[src/rtl/mac_neuron.sv]
// Streaming multiply-accumulate neuron: dot product of act/weight beats + bias, requantized to WIDTH bits.
// Latency: result valid 1 cycle after the accepted last beat.
// Backpressure: input stalls (in_ready=0) while a result waits; result holds until out_ready.
module mac_neuron #(
  parameter int WIDTH     = 8,
  parameter int ACC_WIDTH = 32,
  parameter int SHIFT     = 4
) (
  input  logic                        clk,
  input  logic                        rst,
  input  logic                        in_valid,
  output logic                        in_ready,
  input  logic signed [WIDTH-1:0]     in_act,
  input  logic signed [WIDTH-1:0]     in_weight,
  input  logic                        in_last,
  input  logic signed [ACC_WIDTH-1:0] bias,
  output logic                        out_valid,
  input  logic                        out_ready,
  output logic signed [WIDTH-1:0]     out
);

  // Final sum carries two guard bits so acc + product + bias never wraps.
  localparam int SW = ACC_WIDTH + 2;
  // Half of one output LSB; zero when SHIFT is 0, which disables rounding.
  localparam logic signed [SW-1:0] ROUND   = SW'((2 ** SHIFT) / 2);
  localparam logic signed [SW-1:0] OUT_MAX = SW'(2 ** (WIDTH - 1) - 1);
  localparam logic signed [SW-1:0] OUT_MIN = ~OUT_MAX;

  typedef enum logic {ACCUM = 1'b0, OUTPUT = 1'b1} state_t;

  state_t                      state, state_next;
  logic signed [ACC_WIDTH-1:0] acc;
  logic signed [2*WIDTH-1:0]   prod;
  logic signed [SW-1:0]        sum;
  logic signed [SW-1:0]        rounded;
  logic signed [SW-1:0]        shifted;
  logic signed [WIDTH-1:0]     sat;
  logic                        accept;

  // Full-precision product, final sum with bias, rounding, shift and saturation.
  always_comb begin
    prod    = in_act * in_weight;
    sum     = SW'(acc) + SW'(prod) + SW'(bias);
    rounded = sum + ROUND;
    shifted = rounded >>> SHIFT;
    if (shifted > OUT_MAX) begin
      sat = {1'b0, {(WIDTH-1){1'b1}}};
    end else if (shifted < OUT_MIN) begin
      sat = {1'b1, {(WIDTH-1){1'b0}}};
    end else begin
      sat = shifted[WIDTH-1:0];
    end
  end

  // State register; reset wins over any handshake.
  always_ff @(posedge clk) begin
    if (rst) begin
      state <= ACCUM;
    end else begin
      state <= state_next;
    end
  end

  // Next state and handshake outputs; ACCUM takes beats, OUTPUT presents a result.
  always_comb begin
    state_next = state;
    in_ready   = 1'b0;
    out_valid  = 1'b0;
    case (state)
      ACCUM: begin
        in_ready = !rst;
        if (in_valid && in_last) begin
          state_next = OUTPUT;
        end
      end
      OUTPUT: begin
        out_valid = 1'b1;
        if (out_ready) begin
          state_next = ACCUM;
        end
      end
      default: state_next = ACCUM;
    endcase
  end

  assign accept = in_valid && in_ready;

  // Accumulator and result register; out only moves on a new result or reset.
  always_ff @(posedge clk) begin
    if (rst) begin
      acc <= '0;
      out <= '0;
    end else if (accept) begin
      if (in_last) begin
        out <= sat;
        acc <= '0;
      end else begin
        acc <= acc + ACC_WIDTH'(prod);
      end
    end
  end

endmodule

[config.mk]
export PLATFORM = ihp-sg13g2
export DESIGN_NAME = mac_neuron
export DESIGN_NICKNAME = d
export VERILOG_FILES = /design/src/rtl/mac_neuron.sv
export SDC_FILE = /design/constraint.sdc
export NUM_CORES = 1
export LEC_CHECK = 0
export BUFFER_PORTS_ARGS = -buffer_cell sg13g2_buf_2
export CAP_MARGIN = 20
export CELL_PAD_IN_SITES_DETAIL_PLACEMENT = 1
export CELL_PAD_IN_SITES_GLOBAL_PLACEMENT = 1
export CORE_AREA = 22 22 231 234
export DETAILED_ROUTE_END_ITERATION = 12
export DIE_AREA = 0 0 253 256
export PLACE_DENSITY_LB_ADDON = 0.2
export SLEW_MARGIN = 20
export SYNTH_ARGS = -nofsm -noshare
export SYNTH_HDL_FRONTEND = slang
export SYNTH_SLANG_ARGS = --single-unit
export TNS_END_PERCENT = 100
[constraint.sdc]
create_clock -name clk -period 11.4 [get_ports clk]
set_input_delay 1.14 -clock clk [delete_from_list [all_inputs] [get_ports clk]]
set_output_delay 1.14 -clock clk [all_outputs]
set_load 0.01 [all_outputs]
==> results of run 1 <==
[logic make-up after synthesis]
| family | Yosys count | share of synthesized area, % |
|---|---|---|
| flip-flops | 41 | 8.65 |
| other | 1 | 0.0313 |
| AO/OA/AOI/OAI | 567 | 25.4 |
| multiplexers | 22 | 1.72 |
| XOR/XNOR | 238 | 14.9 |
| buffers and inverters | 350 | 14.7 |
| AND/OR/NAND/NOR | 903 | 34.6 |
[where the power goes]
part	switching [uW]	total, uW	internal (uW)
Clock	44.5	105	59.9
Sequential	18.7	242	224
Combinational	1330	2120	788
[per-stage QoR]
step	util (%)	setup slack (ns)	hold slack (ns)	instances	area, um2
2_1_floorplan	-	5.96	0.308	2162	23500
3_3_place_gp	50.8	4.28	0.300	2078	22000
3_5_place_dp	50.8	3.96	0.305	2078	22000
4_1_cts	51.3	4.13	0.313	2094	22300
5_1_grt	51.3	3.46	0.331	2094	22300
6_report	51.3	4.08	0.313	2094	22300
[how the worst max path moves through the flow]
stage,startpoint,to,slack [ns],cells past startpoint
floorplan,in_act[6],out[2],5.96,38
global placement,in_weight[5],out[0],4.28,36
detailed placement,in_weight[5],out[1],3.96,36
CTS,in_weight[5],out[1],4.13,36
global route,in_weight[5],out[2],3.46,36
finish,in_weight[5],out[1],4.08,36
[area by class of cell]
class / instances / area [um2]
Inverter: 59 / 325
Timing Repair Buffer: 207 / 1610
Fill cell: 3536 / 21100
Clock buffer: 9 / 212
Sequential cell: 41 / 2010
Tie cell: 41 / 298
Clock inverter: 7 / 38.1
Multi-Input combinational cell: 1730 / 17800
[layer usage]
layer,routed length [um],vias up,share of wire [%]
Metal1,-,7203,-
Metal2,29700,6690,56
Metal3,20600,390,39
Metal4,2360,2,4.5
Metal5,7,-,0.013
[cell usage in the layout (no fill, tap or decap)]
cell type,instances
a21o_1,54
a21oi_1,135
a21oi_2,9
a221oi_1,69
a22oi_1,78
and2_1,85
and3_1,21
and3_2,2
and4_1,14
buf_1,145
buf_2,62
buf_8,9
dfrbpq_1,41
inv_1,64
inv_2,2
mux2_1,22
nand2_1,179
nand2_2,5
nand2b_1,53
nand2b_2,1
nand3_1,84
nand3b_1,12
nand4_1,52
nor2_1,205
nor2_2,2
nor2b_1,28
nor3_1,62
nor3_2,11
nor4_1,19
o21ai_1,222
or2_1,43
or3_1,18
or4_1,7
tiehi,41
xnor2_1,161
xor2_1,77
[registers in the layout, summed over array words and instances, names as in the netlist]
| name | count |
|---|---|
| acc | 32 |
| out | 8 |
| state | 1 |
[critical path: cells and delay by family]
kind | cells | cell delay, ns
xor gates and xnor gates | 4 | 0.84
buffers and inverters | 9 | 1.53
AOI/OAI and AO/OA | 14 | 2.35
and+or+nand+nor | 9 | 1.52
==> flow_metrics.env, run 1 <==
export IMPL_outcome="finished clean"
export IMPL_antenna_left=0
export IMPL_tns_ns=0
export IMPL_clkSlewWorstSetupHoldPaths_ns=0.03
export IMPL_die_w_um=253
export IMPL_cts_setup_buffers=0
export IMPL_irDropWorstVdd_v=0.00340
export IMPL_hold_end="out[7]"
export IMPL_routed_wl_um=52600
export IMPL_power_density_nw_per_um2=111
export IMPL_core_area_um2=43400
export IMPL_start_kind="input pin"
export IMPL_drcViolationCount=0
export IMPL_ys_warn_count=1
export IMPL_grt_pass1_vias=14100
export IMPL_cts_buffers=9
export IMPL_globalplace_congestion=0.497
export IMPL_taps=0
export IMPL_antenna_found_initial=0
export IMPL_htree_num_levels=3
export IMPL_synth_main_ff_cell="dfrbpq_1"
export IMPL_track_usage_pct=10.6
export IMPL_dr_first_iter_drc_count=946
export IMPL_required_ns=11.45
export IMPL_synthTopCellsByArea="xnor2_1 10%, o21ai_1 8.7%, dfrbpq_1 8.7%"
export IMPL_die_h_um=256
export IMPL_insertion_delay_ns=0.18
export IMPL_drive_above_1_share_pct=4.92
export IMPL_wl_per_cell_um=25.1
export IMPL_synth_top_cell_area_share_pct=10.1
export IMPL_fmax_ghz=0.137
export IMPL_metal4_usage_pct=0.305
export IMPL_cts_tree="built"
export IMPL_die_area_um2=64800
export IMPL_hp_class="reg2reg"
export IMPL_num_vias=14300
export IMPL_crit_fanout=8
export IMPL_rrSetupSlack_ns=6.42
export IMPL_grt_max_degree=9
export IMPL_synth_seq_cells=41
export IMPL_synth_area_leader_cell="xnor2_1"
export IMPL_start_util_pct=53.5
export IMPL_grt_overflow=0
export IMPL_vias_per_cell=6.82
export IMPL_cts_root_buffer="buf_8"
export IMPL_synthDistinctLibCells=38
export IMPL_layout_min_cycle_time_ns=7.32
export IMPL_holdCritStartpoint="out[7]"
export IMPL_row_count=55
export IMPL_grtUsagemetal2_pct=29.3
export IMPL_grt_pass1_wl_um=86000
export IMPL_nets=2142
export IMPL_cp_slowest_cell="o21ai_1"
export IMPL_clock_sinks=41
export IMPL_syn_area_um2=23200
export IMPL_critPathArrivalTime_ns=7.37
export IMPL_synth_cells=2122
export IMPL_cap_viol_max_count=0
export IMPL_rr_endpoint="out[1]"
export IMPL_grt_busiest_layer="Metal2"
export IMPL_diodes=0
export IMPL_seq_area_frac_synth_pct=8.65
export IMPL_rsz0062_at_grt="no"
export IMPL_synth_common_cells="222 x o21ai_1, 205 x nor2_1, 179 x nand2_1"
export IMPL_cts_resized_gates=0
export IMPL_worst_slew_margin_rel_pct=75.5
export IMPL_timing_rr_start="acc[0]"
export IMPL_hpwl_um=43800
export IMPL_report_power_total_uw=2470
export IMPL_finalMaxSlewViolations=0
export IMPL_clockBufferDepth=2
export IMPL_synth_avg_cell_area_um2=10.9
export IMPL_finalHoldViolCount=0
export IMPL_cpMostUsedCell="buf_1"
export IMPL_drv_fanout=0
export IMPL_worstHoldPathCells=2
export IMPL_io_pin_count=63
export IMPL_reg2regPathDepth=27
export IMPL_end_kind="register"
export IMPL_portBuffers=62
export IMPL_setup_violations=0
export IMPL_worstMarginPinSlew_ns=0.615
export IMPL_metal3_usage_pct=14.4
export IMPL_fin_crit_sh_pct=64.2
export IMPL_p_leak_uw=1.16
export IMPL_cts_hold_buf=0
export IMPL_max_stage_delay_ns=0.31
export IMPL_crit_type="in2reg"
export IMPL_area_delta_synth_final_pct=-4.04
export IMPL_synth_most_common_cell="o21ai_1"
export IMPL_drt_first_pass_iters=5
export IMPL_fin_skew_ns=0.00587
(Power assumes the default switching activity.)
==> run 2, diff against run 1 <==
--- a/config.mk
+++ b/config.mk
@@ -9,9 +9,9 @@
 export CAP_MARGIN = 20
 export CELL_PAD_IN_SITES_DETAIL_PLACEMENT = 1
 export CELL_PAD_IN_SITES_GLOBAL_PLACEMENT = 1
-export CORE_AREA = 22 22 231 234
+export CORE_AREA = 22 22 239 242
 export DETAILED_ROUTE_END_ITERATION = 12
-export DIE_AREA = 0 0 253 256
+export DIE_AREA = 0 0 261 264
 export PLACE_DENSITY_LB_ADDON = 0.2
 export SLEW_MARGIN = 20
 export SYNTH_ARGS = -nofsm -noshare
==> constraint.sdc (replaced) <==
create_clock -name clk -period 7.47 [get_ports clk]
set_input_delay 0.747 -clock clk [delete_from_list [all_inputs] [get_ports clk]]
set_output_delay 0.747 -clock clk [all_outputs]
set_load 0.01 [all_outputs]
==> run 2 against run 1 <==
Global-route usage decreased by 0.76 points. Design area about the same. Register-to-register slack got worse by 3.9 ns. Clock-buffer cell count unchanged. Routed wire length decreased by 0.16%. Flip-flop and latch count unchanged. Cell count unchanged. First-iteration DRC count decreased by 10%. Critical path type unchanged.
==> flow_metrics.env, run 2 (synthesis results as in run 1) <==
export IMPL_cts_hold_buf=0
export IMPL_die_w_um=261
export IMPL_vias_per_cell=6.66
export IMPL_largestRegisters="acc (32), out (8), state (1)"
export IMPL_reg2regPathDepth=27
export IMPL_hold_end="out[7]"
export IMPL_drcViolationCount=0
export IMPL_drv_fanout=0
export IMPL_critPathArrivalTime_ns=6.73
export IMPL_worst_slew_margin_rel_pct=73.9
export IMPL_p_leak_uw=1.42
export IMPL_wl_per_cell_um=25.1
export IMPL_tns_ns=0
export IMPL_worstHoldPathCells=2
export IMPL_grt_overflow=0
export IMPL_path_buf_inv=7
export IMPL_irDropWorstVdd_v=0.00369
export IMPL_nets=2142
export IMPL_antenna_left=0
export IMPL_hpwl_um=44000
export IMPL_rsz0062_at_grt="no"
export IMPL_finalHoldViolCount=0
export IMPL_grt_max_degree=9
export IMPL_cts_tree="built"
export IMPL_hp_class="reg2reg"
export IMPL_end_kind="register"
export IMPL_holdWs_ns=0.310
export IMPL_final_util_pct=47.0
export IMPL_holdCritStartpoint="out[7]"
export IMPL_diodes=0
export IMPL_cts_buffers=9
export IMPL_finalMaxSlewViolations=0
export IMPL_grt_pass1_vias=13900
export IMPL_clkSlewWorstSetupHoldPaths_ns=0.03
export IMPL_dr_max_layer_used="Metal4"
export IMPL_htree_num_levels=3
export IMPL_drive_above_1_share_pct=5.16
export IMPL_track_usage_pct=9.80
export IMPL_outcome="finished clean"
export IMPL_fin_ws_ns=0.776
export IMPL_rrSetupSlack_ns=2.51
export IMPL_cts_resized_gates=0
export IMPL_start_util_pct=48.9
export IMPL_taps=0
export IMPL_cp_slowest_cell="and4_1"
export IMPL_routed_wl_um=52500
export IMPL_largest_reg_flops=32
export IMPL_die_area_um2=68900
export IMPL_route_metal3_wl_um=20600
export IMPL_max_stage_delay_ns=0.34
export IMPL_grt_pass1_wl_um=85200
export IMPL_dr_first_iter_drc_count=847
export IMPL_io_pin_count=63
export IMPL_power_density_nw_per_um2=168
export IMPL_fin_skew_ns=0.00715
export IMPL_portBuffers=62
export IMPL_layout_min_cycle_time_ns=6.69
export IMPL_globalplace_congestion=0.494
export IMPL_critPathTopFamily="compound AO/OA/AOI/OAI gates"
export IMPL_fin_crit_sh_pct=89.6
export IMPL_core_area_um2=47500
export IMPL_final_cell_mix="222 x o21ai_1, 205 x nor2_1, 179 x nand2_1"
export IMPL_crit_fanout=8
export IMPL_clockBufferDepth=2
export IMPL_drt_first_pass_iters=5
export IMPL_cpMostUsedCell="buf_1"
export IMPL_metal4_length_um=1610
export IMPL_place_ws_ns=0.613
export IMPL_setup_violations=0
export IMPL_timing_rr_start="acc[0]"
export IMPL_largest_register="acc"
export IMPL_start_kind="input pin"
export IMPL_antenna_found_initial=0
export IMPL_num_vias=13900
export IMPL_worstMarginPinSlew_ns=0.655
export IMPL_cap_viol_max_count=0
export IMPL_mostFrequentLayoutCell="o21ai_1"
export IMPL_wl_metal2_um=30300
export IMPL_die_h_um=264
export IMPL_fmax_ghz=0.149
export IMPL_rr_endpoint="out[5]"
export IMPL_cts_root_buffer="buf_8"
export IMPL_cts_setup_buffers=0
export IMPL_clock_sinks=41
export IMPL_insertion_delay_ns=0.18
export IMPL_crit_type="in2reg"
export IMPL_row_count=58
export IMPL_required_ns=7.51
export IMPL_area_delta_synth_final_pct=-4.00
run 2: changes by cell type in the layout (fill, tap and decap cells not counted):
| cell | delta |
|---|---|
| buf_1 | -5 |
| buf_2 | +5 |
run 2: layout make-up:
class | instances | area, um2
Clock buffer | 9 | 212
Clock inverter | 7 | 38.1
Fill cell | 3834 | 25200
Inverter | 59 | 325
Multi-Input combinational cell | 1730 | 17800
Sequential cell | 41 | 2010
Tie cell | 41 | 298
Timing Repair Buffer | 207 | 1620
run 2: power breakdown:
part / internal (uW) / switching, uW / total (uW)
sequential: 341 / 28.7 / 370
clock: 91.5 / 68.3 / 161
combinational: 1210 / 2010 / 3220
total: 1640 / 2110 / 3750
run 2: worst max-delay path by stage:
stage | endpoint | cells past startpoint | slack, ns | from
2_1_floorplan | out[2] | 38 | 2.42 | in_act[6]
3_3_place_gp | out[0] | 33 | 0.77 | in_weight[4]
3_5_place_dp | out[3] | 33 | 0.61 | in_weight[4]
4_1_cts | out[3] | 33 | 0.78 | in_weight[4]
5_1_grt | out[3] | 33 | 0.21 | in_weight[4]
6_report | out[3] | 33 | 0.78 | in_weight[4]
run 2: worst register-to-register path, stage by stage, from the launching register on:
cell and delay (ns):
dfrbpq_1 0.23, o21ai_1 0.09, o21ai_1 0.11, nand2_1 0.08
a221oi_1 0.28, or3_1 0.19, nand4_1 0.18, a21o_1 0.17
and2_1 0.09, nor3_1 0.28, nand3_1 0.25, nor3_1 0.18
o21ai_1 0.10, nand3_1 0.14, nand3_1 0.16, and4_1 0.17
o21ai_1 0.16, a22oi_1 0.14, o21ai_1 0.31, nand2_1 0.12
xnor2_1 0.23, nand4_1 0.17, nor4_1 0.17, nand4_1 0.17
a221oi_1 0.15, a22oi_1 0.26, a221oi_1 0.19, nor3_2 0.07
run 2: metrics by stage:
stage	instances	total power, uW	instance area [um2]
after floorplan	2162	3130	23500
after global placement	2078	3450	22000
after detailed placement	2078	3560	22000
after CTS	2094	3730	22300
after global routing	2094	4110	22300
final	2094	3750	22300
run 2: per-layer routing:
| layer | vias up | global-route usage, % |
|---|---|---|
| Metal1 | 7198 | - |
| Metal2 | 6458 | 27.0 |
| Metal3 | 281 | 13.7 |
| Metal4 | 0 | 0.121 |
| Metal5 | - | 0 |
==> run 3, diff against run 2 <==
--- a/config.mk
+++ b/config.mk
@@ -12,6 +12,7 @@
 export CORE_AREA = 22 22 239 242
 export DETAILED_ROUTE_END_ITERATION = 12
 export DIE_AREA = 0 0 261 264
+export GPL_ROUTABILITY_DRIVEN = 0
 export PLACE_DENSITY_LB_ADDON = 0.2
 export SLEW_MARGIN = 20
 export SYNTH_ARGS = -nofsm -noshare
==> constraint.sdc (replaced) <==
create_clock -name clk -period 7.47 [get_ports clk]
set_input_delay 1.494 -clock clk [delete_from_list [all_inputs] [get_ports clk]]
set_output_delay 1.494 -clock clk [all_outputs]
set_load 0.01 [all_outputs]
==> run 3 against run 2 <==
Routed wire length increased by 1.3%. Non-clock buffer count increased by 17. Highest routed layer is now Metal5. Clock power about the same. First-iteration DRC count decreased by 7.1%. Cell count increased by 0.81%. Design area increased by 0.68%. Clock-buffer cell count unchanged.
==> flow_metrics.env, run 3 (synthesis results as in run 1) <==
export IMPL_tns_ns=0
export IMPL_fin_ws_ns=0.462
export IMPL_hpwl_um=44400
export IMPL_metal4_length_um=1580
export IMPL_worst_slew_margin_rel_pct=81.4
export IMPL_hold_end="out[7]"
export IMPL_grt_max_degree=9
export IMPL_wl_metal2_um=30900
export IMPL_rrSetupSlack_ns=2.65
export IMPL_start_util_pct=48.9
export IMPL_register_area_um2=2010
export IMPL_place_ws_ns=0.130
export IMPL_routed_wl_um=53200
export IMPL_final_cell_mix="222 x o21ai_1, 204 x nor2_1, 179 x nand2_1"
export IMPL_largest_register="acc"
export IMPL_row_count=58
export IMPL_portBuffers=62
export IMPL_num_vias=14100
export IMPL_fin_skew_ns=0.00451
export IMPL_crit_type="in2reg"
export IMPL_fin_crit_sh_pct=93.8
export IMPL_wl_per_cell_um=25.2
export IMPL_die_area_um2=68900
export IMPL_fmax_ghz=0.143
export IMPL_hp_class="reg2reg"
export IMPL_drcViolationCount=0
export IMPL_drv_fanout=0
export IMPL_irDropWorstVdd_v=0.00677
export IMPL_placed_area_um2=22100
export IMPL_multi_input_area_um2=17800
export IMPL_end_kind="register"
export IMPL_taps=0
export IMPL_finalMaxSlewViolations=0
export IMPL_largestRegisters="acc (32), out (8), state (1)"
export IMPL_antenna_left=0
export IMPL_drt_first_pass_iters=5
export IMPL_reg2regPathDepth=29
export IMPL_antenna_found_initial=0
export IMPL_die_w_um=261
export IMPL_track_usage_pct=9.90
export IMPL_timing_rr_start="acc[0]"
export IMPL_required_ns=7.52
export IMPL_holdCritStartpoint="out[7]"
export IMPL_worstMarginPinSlew_ns=0.467
export IMPL_clkSlewWorstSetupHoldPaths_ns=0.03
export IMPL_clockBufferDepth=2
export IMPL_cts_buffers=9
export IMPL_crit_fanout=8
export IMPL_vias_per_cell=6.67
export IMPL_io_pin_count=63
export IMPL_worstHoldPathCells=2
export IMPL_largest_reg_flops=32
export IMPL_cts_root_buffer="buf_8"
export IMPL_die_h_um=264
export IMPL_grt_pass1_vias=13800
export IMPL_cp_slowest_cell="a221oi_1"
export IMPL_cts_hold_buf=0
export IMPL_critPathArrivalTime_ns=7.05
export IMPL_dr_max_layer_used="Metal5"
export IMPL_drive_above_1_share_pct=5.40
export IMPL_fillers=3801
export IMPL_diodes=0
export IMPL_cts_tree="built"
export IMPL_route_metal3_wl_um=20700
export IMPL_mostFrequentLayoutCell="o21ai_1"
export IMPL_cap_viol_max_count=0
export IMPL_layout_min_cycle_time_ns=7.01
export IMPL_setup_violations=0
export IMPL_area_delta_synth_final_pct=-3.35
export IMPL_clock_sinks=41
export IMPL_htree_num_levels=3
export IMPL_dr_first_iter_drc_count=787
export IMPL_start_kind="input pin"
export IMPL_core_area_um2=47500
export IMPL_grt_overflow=0
export IMPL_nets=2159
export IMPL_finalHoldViolCount=0
export IMPL_insertion_delay_ns=0.18
export IMPL_outcome="finished clean"
export IMPL_power_density_nw_per_um2=169
export IMPL_final_util_pct=47.3
export IMPL_grt_pass1_wl_um=85400
export IMPL_post_route_cell_area_um2=22400
export IMPL_max_stage_delay_ns=0.30
export IMPL_p_leak_uw=1.42
export IMPL_rr_endpoint="out[2]"
## run 3: changes by cell type in the layout (fill, tap and decap cells not counted), sizes merged
cell,previous run,this run
buf,216,233
## run 3: metal layers
metal	up-vias	GRT usage, %
Metal1	7247	-
Metal2	6528	27.6
Metal3	303	13.6
Metal4	2	0.00638
Metal5	-	0
## run 3: where the power goes
group / total [uW] / switching [uW] / internal, uW
Sequential: 372 / 30.2 / 341
Clock: 164 / 71.6 / 91.5
Combinational: 3260 / 2030 / 1230
Total: 3790 / 2130 / 1660
## run 3: area by class of cell
| cell class | count | area share, % |
|---|---|---|
| clock inverters | 7 | 0.170 |
| tie cells | 41 | 1.33 |
| clock buffers | 9 | 0.946 |
| multi-input cells | 1730 | 79.3 |
| flip-flops and latches | 41 | 8.95 |
| repair buffers | 224 | 7.89 |
| inverters | 59 | 1.45 |
## run 3: repair_timing
| action | in CTS | in global routing |
|---|---|---|
| gates resized for setup | 0 | 1 |
| setup buffers | 0 | 14 |
| setup endpoints to repair | 0 | 7 |
## run 3: how the worst max path moves through the flow
| stage | slack, ns | startpoint | endpoint |
|---|---|---|---|
| CTS | 0.30 | in_weight[3] | out[2] |
| global placement | 0.30 | in_weight[3] | out[0] |
| global route | -0.00003 | in_weight[0] | out[2] |
| detailed placement | 0.13 | in_weight[3] | out[4] |
| floorplan | 1.67 | in_act[6] | out[2] |
| finish | 0.46 | in_weight[3] | out[2] |
## run 3: worst max-delay path: cells and delay by family
kind            cells  cell delay (ns)
compound gates     14             2.30
xor+xnor            1             0.14
simple gates       12             1.77
buf+inv             8             1.35
## run 3: metrics by stage
stage / cells / power, uW / hold WS, ns
2_1_floorplan: 2162 / 3130 / 0.308
6_report: 2111 / 3790 / 0.305
3_3_place_gp: 2081 / 3480 / 0.297
4_1_cts: 2097 / 3760 / 0.308
3_5_place_dp: 2081 / 3580 / 0.299
5_1_grt: 2111 / 4140 / 0.326
